### config.mk
export PLATFORM = ihp-sg13g2
export DESIGN_NAME = fpu_issue_wb
export DESIGN_NICKNAME = d
export VERILOG_FILES = /design/src/rtl/fpu_issue_wb.sv
export SDC_FILE = /design/constraint.sdc
export NUM_CORES = 1
export LEC_CHECK = 0
export BUFFER_PORTS_ARGS = -buffer_cell sg13g2_buf_2
export CORE_MARGIN = 25
export CORE_UTILIZATION = 49
export DETAILED_ROUTE_END_ITERATION = 7
export PLACE_DENSITY = 0.82
export SLEW_MARGIN = 20
export SYNTH_ARGS = -nofsm -noshare
export SYNTH_HDL_FRONTEND = slang
export SYNTH_SLANG_ARGS = --single-unit
### constraint.sdc
create_clock -name sys_clk -period 2.42 [get_ports sys_clk]
set_input_delay 0.484 -clock sys_clk [delete_from_list [all_inputs] [get_ports sys_clk]]
set_output_delay 0.484 -clock sys_clk [all_outputs]
set_load 0.05 [all_outputs]
### src/rtl/fpu_issue_wb.sv
// fpu_issue_wb: issue/writeback controller for the FPU cluster.
// One tagged op per cycle is accepted and started on its one-hot unit. A
// reservation shift register (depth MAX_LAT) records which unit's result is
// due in which cycle. An op is refused when its due slot is already taken
// on the single writeback port.
//
// Ports:
//   sys_clk, rst              clock, synchronous active-high reset
//   in_valid/in_op/in_tag     issue request (in_op one-hot unit select)
//   in_ready                  combinational issue acceptance
//   unit_start                one-hot start strobe (in_op when accepted)
//   unit_y/valid/ovf/unf      per-unit result, valid and flags
//   out_valid/data/tag/ovf/unf registered writeback of the due result
//   out_err                   due unit failed to raise unit_valid
//   stray_err                 sticky: unit_valid with nothing due for it
//   busy                      any reservation outstanding
module fpu_issue_wb #(
    parameter int NUM_UNITS = 8,
    parameter int DATA_W    = 32,
    parameter int TAG_W     = 5,
    parameter int LAT_W     = 3,
    parameter int MAX_LAT   = 7,
    parameter logic [NUM_UNITS*LAT_W-1:0] UNIT_LAT =
        {3'd1, 3'd2, 3'd1, 3'd3, 3'd6, 3'd3, 3'd3, 3'd3}
) (
    input  logic                        sys_clk,
    input  logic                        rst,
    input  logic                        in_valid,
    input  logic [NUM_UNITS-1:0]        in_op,
    input  logic [TAG_W-1:0]            in_tag,
    output logic                        in_ready,
    output logic [NUM_UNITS-1:0]        unit_start,
    input  logic [NUM_UNITS*DATA_W-1:0] unit_y,
    input  logic [NUM_UNITS-1:0]        unit_valid,
    input  logic [NUM_UNITS-1:0]        unit_ovf,
    input  logic [NUM_UNITS-1:0]        unit_unf,
    output logic                        out_valid,
    output logic [DATA_W-1:0]           out_data,
    output logic [TAG_W-1:0]            out_tag,
    output logic                        out_ovf,
    output logic                        out_unf,
    output logic                        out_err,
    output logic                        stray_err,
    output logic                        busy
);
    localparam int IDX_W = (NUM_UNITS > 1) ? $clog2(NUM_UNITS) : 1;
    localparam logic [NUM_UNITS-1:0] UNIT_ONE = 1;

    typedef struct packed {
        logic             v;
        logic [IDX_W-1:0] idx;
        logic [TAG_W-1:0] tag;
    } res_t;

    res_t [MAX_LAT-1:0]                res_q, res_d;
    // Unit masks of ops discarded by reset, kept on their original schedule so
    // their late results are recognised and not reported as stray.
    logic [MAX_LAT-1:0][NUM_UNITS-1:0] ghost_q, ghost_d;

    logic                 out_valid_q, out_valid_d;
    logic [DATA_W-1:0]    out_data_q, out_data_d;
    logic [TAG_W-1:0]     out_tag_q, out_tag_d;
    logic                 out_ovf_q, out_ovf_d;
    logic                 out_unf_q, out_unf_d;
    logic                 out_err_q, out_err_d;
    logic                 stray_err_q, stray_err_d;

    logic [IDX_W-1:0]     op_idx;
    logic [LAT_W-1:0]     op_lat;
    logic                 slot_free;
    logic                 accept;
    res_t                 due;
    logic [NUM_UNITS-1:0] due_mask;

    // Issue decode and legality
    always_comb begin
        op_idx = '0;
        for (int i = 0; i < NUM_UNITS; i++)
            if (in_op[i]) op_idx = IDX_W'(i);
        op_lat = UNIT_LAT[op_idx*LAT_W +: LAT_W];
        // Entry res[L] would shift into res[L-1] at this edge; L==MAX_LAT
        // never matches and so is always free.
        slot_free = 1'b1;
        for (int k = 1; k < MAX_LAT; k++)
            if (op_lat == LAT_W'(k) && res_q[k].v) slot_free = 1'b0;
        in_ready   = !rst && $onehot(in_op) && slot_free;
        accept     = in_valid && in_ready;
        unit_start = accept ? in_op : '0;
    end

    // Reservation shift plus insertion of the accepted op
    always_comb begin
        for (int k = 0; k < MAX_LAT - 1; k++) begin
            res_d[k]   = res_q[k+1];
            ghost_d[k] = ghost_q[k+1];
            if (rst && res_q[k+1].v) ghost_d[k] = ghost_d[k] | (UNIT_ONE << res_q[k+1].idx);
        end
        res_d[MAX_LAT-1]   = '0;
        ghost_d[MAX_LAT-1] = '0;
        for (int k = 0; k < MAX_LAT; k++)
            if (accept && op_lat == LAT_W'(k + 1))
                res_d[k] = '{v: 1'b1, idx: op_idx, tag: in_tag};
    end

    // Writeback capture and result-schedule checks
    always_comb begin
        due         = res_q[0];
        due_mask    = due.v ? (UNIT_ONE << due.idx) : '0;
        out_valid_d = 1'b0;
        out_err_d   = 1'b0;
        out_data_d  = out_data_q;
        out_tag_d   = out_tag_q;
        out_ovf_d   = out_ovf_q;
        out_unf_d   = out_unf_q;
        if (due.v) begin
            out_valid_d = 1'b1;
            out_data_d  = unit_y[due.idx*DATA_W +: DATA_W];
            out_tag_d   = due.tag;
            out_ovf_d   = unit_ovf[due.idx];
            out_unf_d   = unit_unf[due.idx];
            out_err_d   = !unit_valid[due.idx];
        end
        stray_err_d = stray_err_q | (|(unit_valid & ~due_mask & ~ghost_q[0]));
    end

    always_ff @(posedge sys_clk) begin
        ghost_q <= ghost_d;
        if (rst) begin
            res_q       <= '0;
            out_valid_q <= 1'b0;
            out_data_q  <= '0;
            out_tag_q   <= '0;
            out_ovf_q   <= 1'b0;
            out_unf_q   <= 1'b0;
            out_err_q   <= 1'b0;
            stray_err_q <= 1'b0;
        end else begin
            res_q       <= res_d;
            out_valid_q <= out_valid_d;
            out_data_q  <= out_data_d;
            out_tag_q   <= out_tag_d;
            out_ovf_q   <= out_ovf_d;
            out_unf_q   <= out_unf_d;
            out_err_q   <= out_err_d;
            stray_err_q <= stray_err_d;
        end
    end

    always_comb begin
        busy = 1'b0;
        for (int k = 0; k < MAX_LAT; k++) busy = busy | res_q[k].v;
    end

    assign out_valid = out_valid_q;
    assign out_data  = out_data_q;
    assign out_tag   = out_tag_q;
    assign out_ovf   = out_ovf_q;
    assign out_unf   = out_unf_q;
    assign out_err   = out_err_q;
    assign stray_err = stray_err_q;
endmodule

After elaboration in Yosys (flattened, before gate mapping)
Index checks and enable logic that the tools add are counted.

Mux-type cells: 34. $lt $le $gt $ge: 1. Shift-type cells: 9. Bitwise operators: 18. Add/subtract/negate cells: 7. Multipliers: 1. Reductions and logical operators: 27. Eq/ne operators: 8.

Operators with widths (count): indexed part select 256 x 9 -> 32 bit (1); 2-to-1 mux 9 bit (7); 2-to-1 mux 8 bit (7); left shift 1 x 3 -> 8 bit (first input constant) (7); OR 8 bit (5); indexed part select 24 x 6 -> 3 bit (first input constant) (1); logical AND 1 bit (22); AND 8 bit (2); NOT 8 bit (2); 2-to-1 mux 3 bit (5); == test 3 bit (second input constant) (4); 2-to-1 mux 1 bit (11); binary-select mux 1 bit (select 3 bit) (3); adder 1 x 1 -> 2 bit (4); OR reduction 8 bit (1); OR 1 bit (7); adder 2 x 2 -> 3 bit (2); == test 3 x 2 -> 1 bit (second input constant) (2); multiplier 3 x 2 -> 5 bit (second input constant) (1); adder 3 x 3 -> 4 bit (1); == test 4 x 1 -> 1 bit (second input constant) (1); less-than comparator 3 x 4 -> 1 bit (second input constant) (1); OR reduction 2 bit (2); == test 3 x 1 -> 1 bit (second input constant) (1); 3 further kinds (5).

Bits in registers: 153. Logic and storage cells: 139. Output and inout port bits: 52.

Logic depth before layout (Yosys ltp)
Gate-level depths: netlist of the first run.

Word-level depth: 22. Gate-level depth with buffers: 10.

Least setup slack after synthesis of the first run
OpenSTA, ideal clock, no wires.

Kind: input-to-output. From: input port in_op[3]. To: output port unit_start[7]. Required time: 1.936 ns. Stages: 8. Data arrival time: 1.831 ns. Buffers on the path: 2. Slack: 0.105 ns. Path through: buf_16 -> xnor2_1 -> xnor2_1 -> xnor2_1 -> a221oi_1 -> buf_4 -> nand2_2 -> nor3_1.

Longest elaborated chain between the ends: 18. Elaborated cells between the ends (all ways): 33. Classes of those cells: add/sub: 3; mul: 1; eq/ne: 7; shift: 1; mux: 12; reduce/logical: 9.

RTL lines: start, declared (line 29) `input logic [NUM_UNITS-1:0] in_op,`; 2-to-1 mux 3 bit (5 in series) (line 79) `if (in_op[i]) op_idx = IDX_W'(i);`; multiplier 3 x 2 -> 5 bit (line 80) `op_lat = UNIT_LAT[op_idx*LAT_W +: LAT_W];`; indexed part select 24 x 6 -> 3 bit (line 80); == test 3 x 1 -> 1 bit (line 85) `if (op_lat == LAT_W'(k) && res_q[k].v) slot_free = 1'b0;`; logical AND 1 bit (line 85); 2-to-1 mux 1 bit (6 in series) (line 85); logical AND 1 bit * (line 86) `in_ready = !rst && $onehot(in_op) && slot_free;`; logical AND 1 bit * (line 87) `accept = in_valid && in_ready;`; 2-to-1 mux 8 bit * (line 88) `unit_start = accept ? in_op : '0;`; end, declared (line 32) `output logic [NUM_UNITS-1:0] unit_start,`.

Mark *: on every way between the ends. The rest lies on a longest branch, timed or not.

Worst setup path in the final report of the first run
Ends and elaborated chain as after synthesis.

==> summary by stage, run 1 <==
Routing
The routed design has 38,800 um of wire. The first TritonRoute pass finished after 5 iterations. The wire length per cell is 32.5 um. The via count normalized by instance count is around 5.5. The DRC violation count after routing is 0. Once detail routing completed, the nets flagged for antenna violations numbered 0. Across all layers, the routed design uses 6,565 vias. The DRC violation total after the first TritonRoute iteration is between 400 and 500.

Status
The final reports fail on max-fanout violations. The flow ran to the end, but the final reports show violations.

Floorplanning
The placeable core area is roughly 26,000 um2. The die covers about 45,000 um2. The number of top-level design ports is approximately 350. The die is between 200 and 250 um tall.

The design received a total of 0 well taps at floorplan. The initial utilization of the core area, before any placement, comes to 0.504. After floorplanning, the core was divided into 42 placement rows. The x dimension of the die is ~210 um.

Synthesis
Of the total synthesized cell area, the portion taken by AND, OR, NAND and NOR gates is 0.184. The number of cells produced by synthesis is around 650. The part of the Yosys area used for sequential elements is 0.464.

Synthesis inferred between 100 and 150 register bits. After synthesis, the share of cell area in mux cells is 0.228. Synthesis instantiated 33 different standard cells from the library. The xor-xnor portion of the synthesized cell area is 0.0101. The dominant combinational cell family by area after synthesis is multiplexers. The mapped netlist covers about 13,000 um2. For this run, the number of Yosys warnings is 1.

The share of the synthesized area in compound gates (AO/OA/AOI/OAI) is 0.0639. The post-synthesis average cell area is 19.8 um2.

Timing
The post-route setup TNS is 0 ns. The setup-violating endpoint count in the final report is 0. The hold violation total from the final report came to 0. The pin slew with the least headroom to its limit is 0.331 ns. The max-fanout violation count was 1. Measured against its own limit, the worst slew margin works out to 0.868. The smallest clock period supported by the final layout is computed as ~2.3 ns. Of the available clock period, the critical path in the final layout requires 0.962. The number of max-slew violations in the final report was 0.

The final setup skew is between 0.006 and 0.007 ns. Based on the critical path, the design can be clocked at up to around 0.43 GHz.

Cells and area
The count of non-filler cells in the finished layout is 1,195. In the final layout, the share of cells above drive strength 1 is 0.336. The multi-input combinational cell area is ~6300 um2. The number of nets in the finished design is ~1,500. Compared with the post-synthesis result, the final layout area differs by 43.2%. The sequential cell area is approximately 6000 um2. Fill cells in the final layout number between 1,000 and 1,500.

Once layout is complete, the utilization of the core stands at 0.721. The total inserted antenna cells is 0.

Worst setup path
The largest individual stage delay along the critical path comes from the cell sg13g2_a221oi_1. The startpoint class of the critical path is a primary input. In this run the worst setup path begins at in_op[3]. The worst register-to-register path ends at res_q[11]$_SDFF_PP0_.

The delay of the slowest cell on the worst path is ~0.25 ns. STA puts the critical path data arrival time at approximately 1.8 ns. In this run the critical register-to-register path is launched from res_q[26]$_SDFF_PP0_.

The setup slack on the worst flop-to-flop path is roughly 0.83 ns. The critical path goes through buf_2 -> xnor2_1 -> xnor2_1 -> xnor2_1 -> a221oi_1 -> buf_2 -> nand2_2 -> buf_1 -> nor3_1 -> buf_2. The type of the setup path with the least slack is in2out. Counting cells, the worst reg-to-reg path comes to 9. STA classifies the critical path endpoint as an output port.

In this run the worst setup path terminates at unit_start[7]. At the worst endpoint, the required time is between 1.5 and 2 ns. The biggest fanout along the worst timing path is 7.

Clocking
For the worst-skew pair, the clock arrives at the later sink with an insertion delay of ~0.36 ns. Hold repair after CTS inserted 0 buffers. The maximum count of clock buffers along a single path is 3. The clock tree root buffer cell is sg13g2_buf_8.

Clock tree synthesis inserted a total of between 40 and 50 buffers. The clock sink total is around 120. Clock-pin slew was measured on the worst setup and hold paths at 0.02 ns.

The post-cts gate resize count is 0. The number of levels the H-tree was split into is 5. The clock tree from TritonCTS is built.

Place
The placed cell count is roughly 1,100. Buffers placed on the I/O ports in this run total around 350. Routability-driven placement finished with a final weighted congestion of approximately 0.76. The total half-perimeter wirelength after legalization and detailed placement is between 30,000 and 40,000 um.

Global route
The first-pass GRT wire length is approximately 54,000 um. In the global route stage, overall resource usage came out at 0.109. The largest net degree at the start of global routing is 17. The via count of the first global-routing pass is 6,709.

Summed over all layers, the global routing overflow is 0. The number of antenna violations at the first check in global routing is 0.

Pwr
The total leakage power is between 500 and 600 nW. The worst vdd rail ir drop is roughly 3.7 mV. Of the total power, the clock network draws 0.458. Power spread over the standard cell area amounts to 318 nW/um2. The sequential cell fraction of total power is 0.471. The switching power of the nets is ~0.94 mW.

Of the total power, the share spent switching nets is 0.159. The share of total power in combinational logic is 0.070. Cell internal power was estimated by the tool at a little under 5 mW.

Hold path
The worst hold path belongs to the class reg2reg. Along the worst hold path, the cell count comes to 0.

Flow run
The number of maximum-capacitance violations is 0.
==> through the flow <==
step | area, um2 | total power, mW | setup WS (ns) | hold WS (ns)
2_1_floorplan | 13900 | 3.00 | 0.105 | 0.184
3_3_place_gp | 17000 | 3.19 | 0.0989 | 0.184
3_5_place_dp | 17000 | 3.21 | 0.0774 | 0.184
4_1_cts | 18600 | 5.92 | 0.0741 | 0.191
5_1_grt | 18600 | 6.07 | -0.0337 | 0.194
6_report | 18600 | 5.90 | 0.0916 | 0.190
==> state kept, by name (all words and copies together) (netlist names), 5 cells and up <==
signal	flops
ghost_q	36
res_q	36
out_data	32
due	9
out_tag	5
==> synth_stat cells <==
| cell | count | share of area |
|---|---|---|
| sg13g2_a21o_1 | 16 | 0.016 |
| sg13g2_a21oi_1 | 19 | 0.013 |
| sg13g2_a221oi_1 | 3 | 0.0034 |
| sg13g2_a22oi_1 | 1 | 0.00084 |
| sg13g2_and2_1 | 5 | 0.0035 |
| sg13g2_and3_1 | 3 | 0.0029 |
| sg13g2_and4_1 | 6 | 0.0067 |
| sg13g2_buf_1 | 55 | 0.031 |
| sg13g2_buf_16 | 1 | 0.0035 |
| sg13g2_buf_2 | 2 | 0.0014 |
| sg13g2_buf_4 | 5 | 0.0056 |
| sg13g2_buf_8 | 1 | 0.0018 |
| sg13g2_dfrbpq_1 | 123 | 0.46 |
| sg13g2_inv_1 | 12 | 0.0050 |
| sg13g2_mux2_1 | 16 | 0.022 |
| sg13g2_mux4_1 | 70 | 0.21 |
| sg13g2_nand2_1 | 45 | 0.025 |
| sg13g2_nand2_2 | 1 | 0.00084 |
| sg13g2_nand2b_1 | 49 | 0.034 |
| sg13g2_nand3_1 | 42 | 0.029 |
| sg13g2_nand3b_1 | 2 | 0.0020 |
| sg13g2_nand4_1 | 6 | 0.0050 |
| sg13g2_nor2_1 | 54 | 0.030 |
| sg13g2_nor2_2 | 1 | 0.00084 |
| sg13g2_nor2b_1 | 47 | 0.033 |
| sg13g2_nor3_1 | 6 | 0.0042 |
| sg13g2_nor4_1 | 6 | 0.0050 |
| sg13g2_o21ai_1 | 44 | 0.031 |
| sg13g2_or2_1 | 2 | 0.0014 |
| sg13g2_tiehi | 1 | 0.00056 |
| sg13g2_tielo | 1 | 0.00056 |
| sg13g2_xnor2_1 | 8 | 0.0090 |
| sg13g2_xor2_1 | 1 | 0.0011 |
==> layout by cell type (no fill, tap or decap), types with 6 or more instances in the layout <==
cell             count
sg13g2_nor2_1       54
sg13g2_buf_1        76
sg13g2_buf_16       16
sg13g2_dfrbpq_1    123
sg13g2_nand3_1      42
sg13g2_buf_2       350
sg13g2_tiehi       123
sg13g2_xnor2_1       8
sg13g2_mux4_1       70
sg13g2_nor4_1        6
sg13g2_nand2b_1     49
sg13g2_a21oi_1      19
sg13g2_nor2b_1      47
sg13g2_inv_1        17
sg13g2_o21ai_1      44
sg13g2_nand4_1       6
sg13g2_a21o_1       16
sg13g2_nand2_1      45
sg13g2_and4_1        6
sg13g2_nor3_1        6
sg13g2_buf_8        33
sg13g2_mux2_1       16
==> layout make-up <==
type	count	share of cell area
sequential	123	0.324
timing repair buffer	426	0.201
inverter	12	0.00352
tie	127	0.0496
multi-input combinational	453	0.340
clock inverter	5	0.00146
clock buffer	49	0.0810
==> layer usage <==
metal   wire length [um]  global-route usage  vias to the layer above
Metal1                 -                   -                     3463
Metal2             19900               0.266                     2955
Metal3             17900               0.177                      145
Metal4              1020             0.00194                        2
Metal5                45            0.000385                        -
==> power by group through the flow <==
stage / Combinational (mW) / Sequential [mW] / Clock [mW]
after floorplan: 0.189 / 2.81 / 0
after global placement: 0.393 / 2.80 / 0
after detailed placement: 0.404 / 2.80 / 0
after CTS: 0.407 / 2.78 / 2.73
after global routing: 0.448 / 2.78 / 2.84
final: 0.415 / 2.78 / 2.70
==> kinds of logic (layout without fill, tap and decap cells) <==
kind of cell,count (synthesis),count (layout)
AO/OA/AOI/OAI,83,83
XOR/XNOR,9,9
buffers and inverters,76,492
flip-flops,123,123
multiplexers,86,86
other,2,127
AND/OR/NAND/NOR,275,275
==> critical path, delay by kind of cell <==
kind / cells / cell delay (ns)
compound gates: 1 / 0.25
xor+xnor: 3 / 0.42
simple gates: 2 / 0.16
buf+inv: 4 / 0.53
==> repair_timing <==
item,CTS,global route
hold endpoints to repair,0,0
endpoints found under the setup margin,0,5
setup buffers,0,2
==> how the worst min path moves through the flow <==
stage | from | to | slack (ns)
floorplan | ghost_q[28]$_DFF_P_ | ghost_q[20]$_DFF_P_ | 0.18
global placement | ghost_q[36]$_DFF_P_ | ghost_q[28]$_DFF_P_ | 0.18
detailed placement | ghost_q[44]$_SDFF_PN0_ | ghost_q[36]$_DFF_P_ | 0.18
CTS | ghost_q[44]$_SDFF_PN0_ | ghost_q[36]$_DFF_P_ | 0.19
global route | ghost_q[44]$_SDFF_PN0_ | ghost_q[36]$_DFF_P_ | 0.19
finish | ghost_q[44]$_SDFF_PN0_ | ghost_q[36]$_DFF_P_ | 0.19
Power figures use the tool's default switching activity.
==> run 2, diff against run 1 <==
Settings changed: CORE_MARGIN 25 to not set.
==> summary by stage, run 2 (same netlist as run 1, synthesis figures left out) <==
Status
The flow ran to the end, but the final reports show violations. The final reports fail on max-fanout violations.

Timing
The final worst slack is between 0.15 and 0.2 ns. At the pin with the least slew margin, the transition time is 0.338 ns. The hold violation total from the final report is 0. The final cycle utilization of the critical path is 0.936.

Setup repair after global routing left no endpoint under its margin. In the final timing run, aggregate negative setup slack is 0 ns. The setup-violating endpoint count in the final report is 0. Headroom to the max-slew limit came out at 0.865. The max-fanout violation count is 1. Across the routed clock network, the largest skew measured is 0.00733 ns. The shortest period the worst path allows is roughly 2.3 ns. The number of max-slew violations in the final report was 0. Static timing analysis puts the maximum clock frequency at roughly 0.44 GHz. Across all hold checks on the routed design, the worst slack comes to between 0.15 and 0.2 ns.

Cells and area
In the layout the commonest cells are sg13g2_buf_2 (355), sg13g2_dfrbpq_1 (123), sg13g2_tiehi (123). Once layout is done, the placed cells without fillers occupy roughly 19,000 um2. The commonest non-fill, non-tap cell in the layout is sg13g2_buf_2. Relative to the synthesized area, the layout overhead comes to 43.3%. The utilization of the core after routing is 0.722. The repair_antennas step left the layout with diodes totalling 0. The share of cells above drive strength 1 is 0.341.

The number of nets in the finished design is ~1,500. Excluding fillers, the count of instances in the completed layout stands at between 1,000 and 1,500.

Worst setup path
STA classifies the critical path startpoint as a primary input. The biggest fanout along the worst timing path is 6. STA classifies the critical path endpoint as an output port. STA puts the critical path data arrival time at 1.78 ns.

STA puts the critical path data required time at around 1.9 ns. The setup path with the least slack is of type in2out. The setup slack on the worst flop-to-flop path is between 0.8 and 0.9 ns.

Floorplanning
The die is roughly 200 um tall. between 300 and 400 I/O pins were placed. The x dimension of the die is a little under 200 um. During tapcell insertion the tool placed 0 well taps.

The total area inside the core boundary comes to 25,800 um2. The initialized floorplan defines 42 standard-cell rows. For this configuration, the core starts out at a cell density of 0.504. The die area is between 30,000 and 40,000 um2.

Pwr
The worst vdd rail ir drop is roughly 5 mV. The power per cell area is around 320 nW/um2. The total leakage power is a little under 600 nW. The completed layout was analyzed and its total power is slightly below 6 mW.

Clocking
The number of buffers created by CTS is between 40 and 50. The count of hold buffers inserted by post-cts repair is 0. The clock sink total is about 120.

The number of buffers inserted by post-CTS setup repair is 0. The H-tree generated during clock tree synthesis spans 5 levels. In this run the deepest clock path goes through 3 buffers. The later pin in the worst-skew pair is clocked with a latency of around 0.36 ns. TritonCTS built the clock tree. Clock-pin slew was measured on the worst setup and hold paths at ~0.020 ns.

The clock tree root buffer cell is sg13g2_buf_8. The post-cts gate resize count is 0.

Flow run
Max-cap violations in this run came to 0.

Global route
The via count of the first global-routing pass is ~6,700. Entering global routing, the biggest net connects 17 pins. The global-route usage over all layers is 0.115.

The number of antenna violations at the first check in global routing came to 0. The leftover overflow at the end of global routing is 0. The first global-routing pass estimated 50,600 um of wire.

Routing
The detailed router placed 6,574 vias in this run. The DRC violation total after the first TritonRoute iteration is roughly 360. The first-pass detailed-route iteration total is 5. After detailed routing, the total wire length is about 35,000 um.

After detailed routing, the number of remaining DRC violations is 0. The post-detailed-route count of antenna-violating nets is 0. The wire length per cell is 29.2 um.

The via count normalized by instance count is ~5.5.

Place
The worst setup slack after placement is around 0.029 ns. The total placed instance area is about 17,000 um2. Routability-driven placement finished with a final weighted congestion of approximately 0.56. The count of input and output buffers is approximately 350. The wire-length estimate of the detail-placed layout is 29,600 um.

The placed cell count is ~1,100.

Hold path
The min-delay analysis places its worst path in the category reg2reg.
run 2: metal layers:
| metal | up-vias | global-route usage | routed length [um] |
|---|---|---|---|
| Metal5 | - | 0 | 52 |
| Metal3 | 173 | 0.183 | 15500 |
| Metal1 | 3457 | - | - |
| Metal4 | 6 | 0.00488 | 1250 |
| Metal2 | 2938 | 0.281 | 18000 |
run 2: layout make-up:
cell class                 instances  area (um2)
inverter                          12        65.3
timing repair buffer             425        3740
clock inverter                     5        27.2
clock buffer                      49        1500
fill                            1148        7170
tie                              127         922
sequential                       123        6030
multi-input combinational        453        6310
run 2: worst paths after layout:
kind	from	endpoint	cells past startpoint
max reg2reg	due[5]$_SDFF_PP0_	out_data[5]$_SDFFE_PP0P_	7
min reg2reg	ghost_q[28]$_DFF_P_	ghost_q[20]$_DFF_P_	0
max	in_op[5]	unit_start[3]	11
min	ghost_q[28]$_DFF_P_	ghost_q[20]$_DFF_P_	0
run 2: power by group:
part	total, mW	internal, mW	switching, mW
registers	2.78	2.77	0.00703
logic	0.416	0.227	0.189
clock network	2.72	1.96	0.760
run 2: critical path, cell delays in order:
cell	delay, ns
sg13g2_buf_2	0.08
sg13g2_buf_1	0.15
sg13g2_nor3_1	0.12
sg13g2_nand3_1	0.07
sg13g2_nand4_1	0.11
sg13g2_a221oi_1	0.15
sg13g2_buf_2	0.15
sg13g2_nand2_2	0.07
sg13g2_nor2_2	0.11
sg13g2_and3_1	0.15
sg13g2_buf_2	0.14
==> run 3, diff against run 2 <==
Settings changed: PLACE_DENSITY 0.82 to not set, PLACE_DENSITY_LB_ADDON set to 0.08.
Clock period 2.42 ns to 2.4 ns, I/O delays scaled along.
==> summary by stage, run 3 (same netlist as run 1, synthesis figures left out) <==
Global route
The via count of the first global-routing pass came to about 6,700. In the global route stage, overall resource usage came out at 0.114. Entering global routing, the biggest net connects 17 pins. The number of antenna violations at the first check in global routing is 0. The leftover overflow at the end of global routing is 0. The first global-routing pass estimated around 50,000 um of wire.

Worst setup path
The most common cell type on the critical path is sg13g2_xnor2_1. The required time of the critical path is between 1.5 and 2 ns. The worst path buffer plus inverter count is 3. Along the worst path, the maximum fanout reaches 7. STA classifies the critical path startpoint as a primary input. Among all stages on the critical path, the largest delay is contributed by sg13g2_nand3b_1.

The delay of the slowest cell on the worst path is between 0.15 and 0.2 ns. The dominant delay contributor by cell family on the critical path is simple AND/OR/NAND/NOR gates. The critical path data arrival time is 1.84 ns. The critical path capture point type is an output port.

The worst setup path is of the in2out kind. Traced cell by cell, the critical path runs through buf_2 -> xnor2_1 -> xnor2_1 -> buf_1 -> xor2_1 -> a22oi_1 -> nand3b_1 -> nor2_2 -> and3_1 -> buf_4.

Floorplanning
The row count is 42. The tap cell instance count is 0. The die area is 39,100 um2. In this run the vertical extent of the chip is 198 um.

The placeable core area is around 26,000 um2. Measured along the x axis, the die boundary spans a little under 200 um. The effective utilization at floorplan is 0.504. The number of top-level design ports is about 350.

Cells and area
The utilization of the core after routing is 0.723. Of the cells placed in the final design, the portion with a size suffix greater than 1 is 0.335. The finished layout holds around 1,200 standard cells, fillers aside. Once layout is done, the placed cells without fillers occupy between 15,000 and 20,000 um2. Relative to the synthesized area, the layout overhead comes to 43.5%. After filler insertion, the fill cell instance count of the layout stands at roughly 1,200.

Leaving out fill and tap cells, the most frequent cell in the layout is sg13g2_buf_2. In the layout the commonest cells are sg13g2_buf_2 (349), sg13g2_dfrbpq_1 (123), sg13g2_tiehi (123). The final layout contains approximately 1,500 nets. 0 antenna diodes ended up in the layout. In the final layout, flip-flops and latches occupy 6030 um2. The multi-input combinational cell area is ~6300 um2.

Clocking
CTS built an H-tree with a depth of 5. The longest clock path from root to sink contains 3 buffers. The number of hold buffers added after CTS was 0. The post-CTS clock slew at the launch and capture registers of the worst setup and hold paths is ~0.020 ns. The clock latency of the later-clocked register in the worst-skew pair is roughly 0.37 ns.

The clock tree from TritonCTS is built. The number of buffers created by CTS is between 40 and 50. CTS saw roughly 120 sinks. The root buffer cell chosen for the clock tree is sg13g2_buf_8.

Pwr
Of the total power, registers draw 0.471. The share of total power in combinational logic is 0.071. The total leakage power is just under 600 nW.

Of the total power, the clock network draws 0.458. Power comes to between 5 and 6 mW. The switching power of the nets is around 0.95 mW. Power spread over the standard cell area amounts to around 320 nW/um2. The worst vdd rail ir drop is between 6 and 7 mV. The internal portion of the total power is between 5 and 6 mW. Of the total power, the share spent switching nets is 0.159.

Routing
The DRC violation count after routing is 0. The routed length on Metal3 is 15,400 um. The via count normalized by instance count is around 5.4.

The amount of wire on Metal4 after detailed routing is between 500 and 600 um. The wire length per cell is between 20 and 30 um. The Metal2 wire length is roughly 18,000 um. The first-pass detailed-route iteration total is 4. The detailed-route wire length is between 30,000 and 40,000 um. Detailed routing inserted a total of about 6,400 vias. After the first detailed-routing iteration, the DRC count stood at 269.

The count of nets left with antenna violations once routing finished came out at 0.

Timing
The worst hold margin is about 0.19 ns. Across the routed clock network, the largest skew measured is ~0.014 ns. The hold violation total from the final report is 0.

Setup violations remaining at the end of the flow were counted as 0. The max-fanout violation count was 1. The number of max-slew violations in the final report is 0. The highest clock rate is 0.432 GHz. The final cycle utilization of the critical path is 0.965. The headroom to the max-slew limit is 0.854. The post-route setup TNS is 0 ns. The clock period could shrink to between 2 and 2.5 ns.

At the pin with the least slew margin, the transition time is ~0.37 ns. Setup slack closes at 0.0838 ns.

Place
Summing all placed instances gives a cell area of approximately 17,000 um2. The total half-perimeter wirelength after legalization and detailed placement is 28,600 um. In this run the tool buffered the top-level ports with around 350 buffer cells.

Counting tap cells, the placed design contains a total of about 1,100 instances. The global placement routability congestion is approximately 0.55. The worst setup slack after placement is approximately 0.060 ns.

Flow run
Max-cap violations in this run came to 0.

Hold path
The type of the worst min-delay path is reg2reg.

Status
The final reports fail on max-fanout violations. The run finished, with violations left.
==> run 3: cell types whose count changed in the layout (fill, tap and decap cells not counted) <==
cell          previous run  this run
sg13g2_buf_1            69        79
sg13g2_buf_2           355       349
sg13g2_buf_4             1         2
==> run 3: power by group through the flow <==
stage | sequential, mW | clock (mW) | combinational [mW]
floorplan | 2.83 | 0 | 0.190
global route | 2.81 | 2.87 | 0.456
CTS | 2.81 | 2.77 | 0.410
global placement | 2.82 | 0 | 0.399
finish | 2.81 | 2.73 | 0.420
detailed placement | 2.83 | 0 | 0.406
==> run 3: cell type report <==
class / count / area share
Multi-Input combinational cell: 453 / 0.339
Sequential cell: 123 / 0.324
Timing Repair Buffer: 430 / 0.202
Clock buffer: 49 / 0.0808
Tie cell: 127 / 0.0495
Inverter: 12 / 0.00351
Clock inverter: 5 / 0.00146
==> run 3: final timing paths <==
check | startpoint | endpoint | slack, ns | depth (start not counted)
min reg2reg | ghost_q[24]$_DFF_P_ | ghost_q[16]$_DFF_P_ | 0.19 | 0
max | in_op[3] | unit_start[3] | 0.08 | 10
max reg2reg | res_q[26]$_SDFF_PP0_ | res_q[12]$_SDFF_PP0_ | 0.84 | 9
min | ghost_q[24]$_DFF_P_ | ghost_q[16]$_DFF_P_ | 0.19 | 0
==> run 3: timing repair <==
| action | 4_1_cts | 5_1_grt |
|---|---|---|
| setup buffers | 0 | 3 |
| gates resized for setup | 0 | 1 |
| endpoints found under the setup margin | 0 | 6 |
| hold endpoints to repair | 0 | 0 |
==> run 3: per-layer routing <==
metal	GRT usage	part of all wire	vias to the layer above
Metal5	0	0	-
Metal4	0.00193	0.015	0
Metal3	0.182	0.45	98
Metal2	0.281	0.53	2846
Metal1	-	-	3471
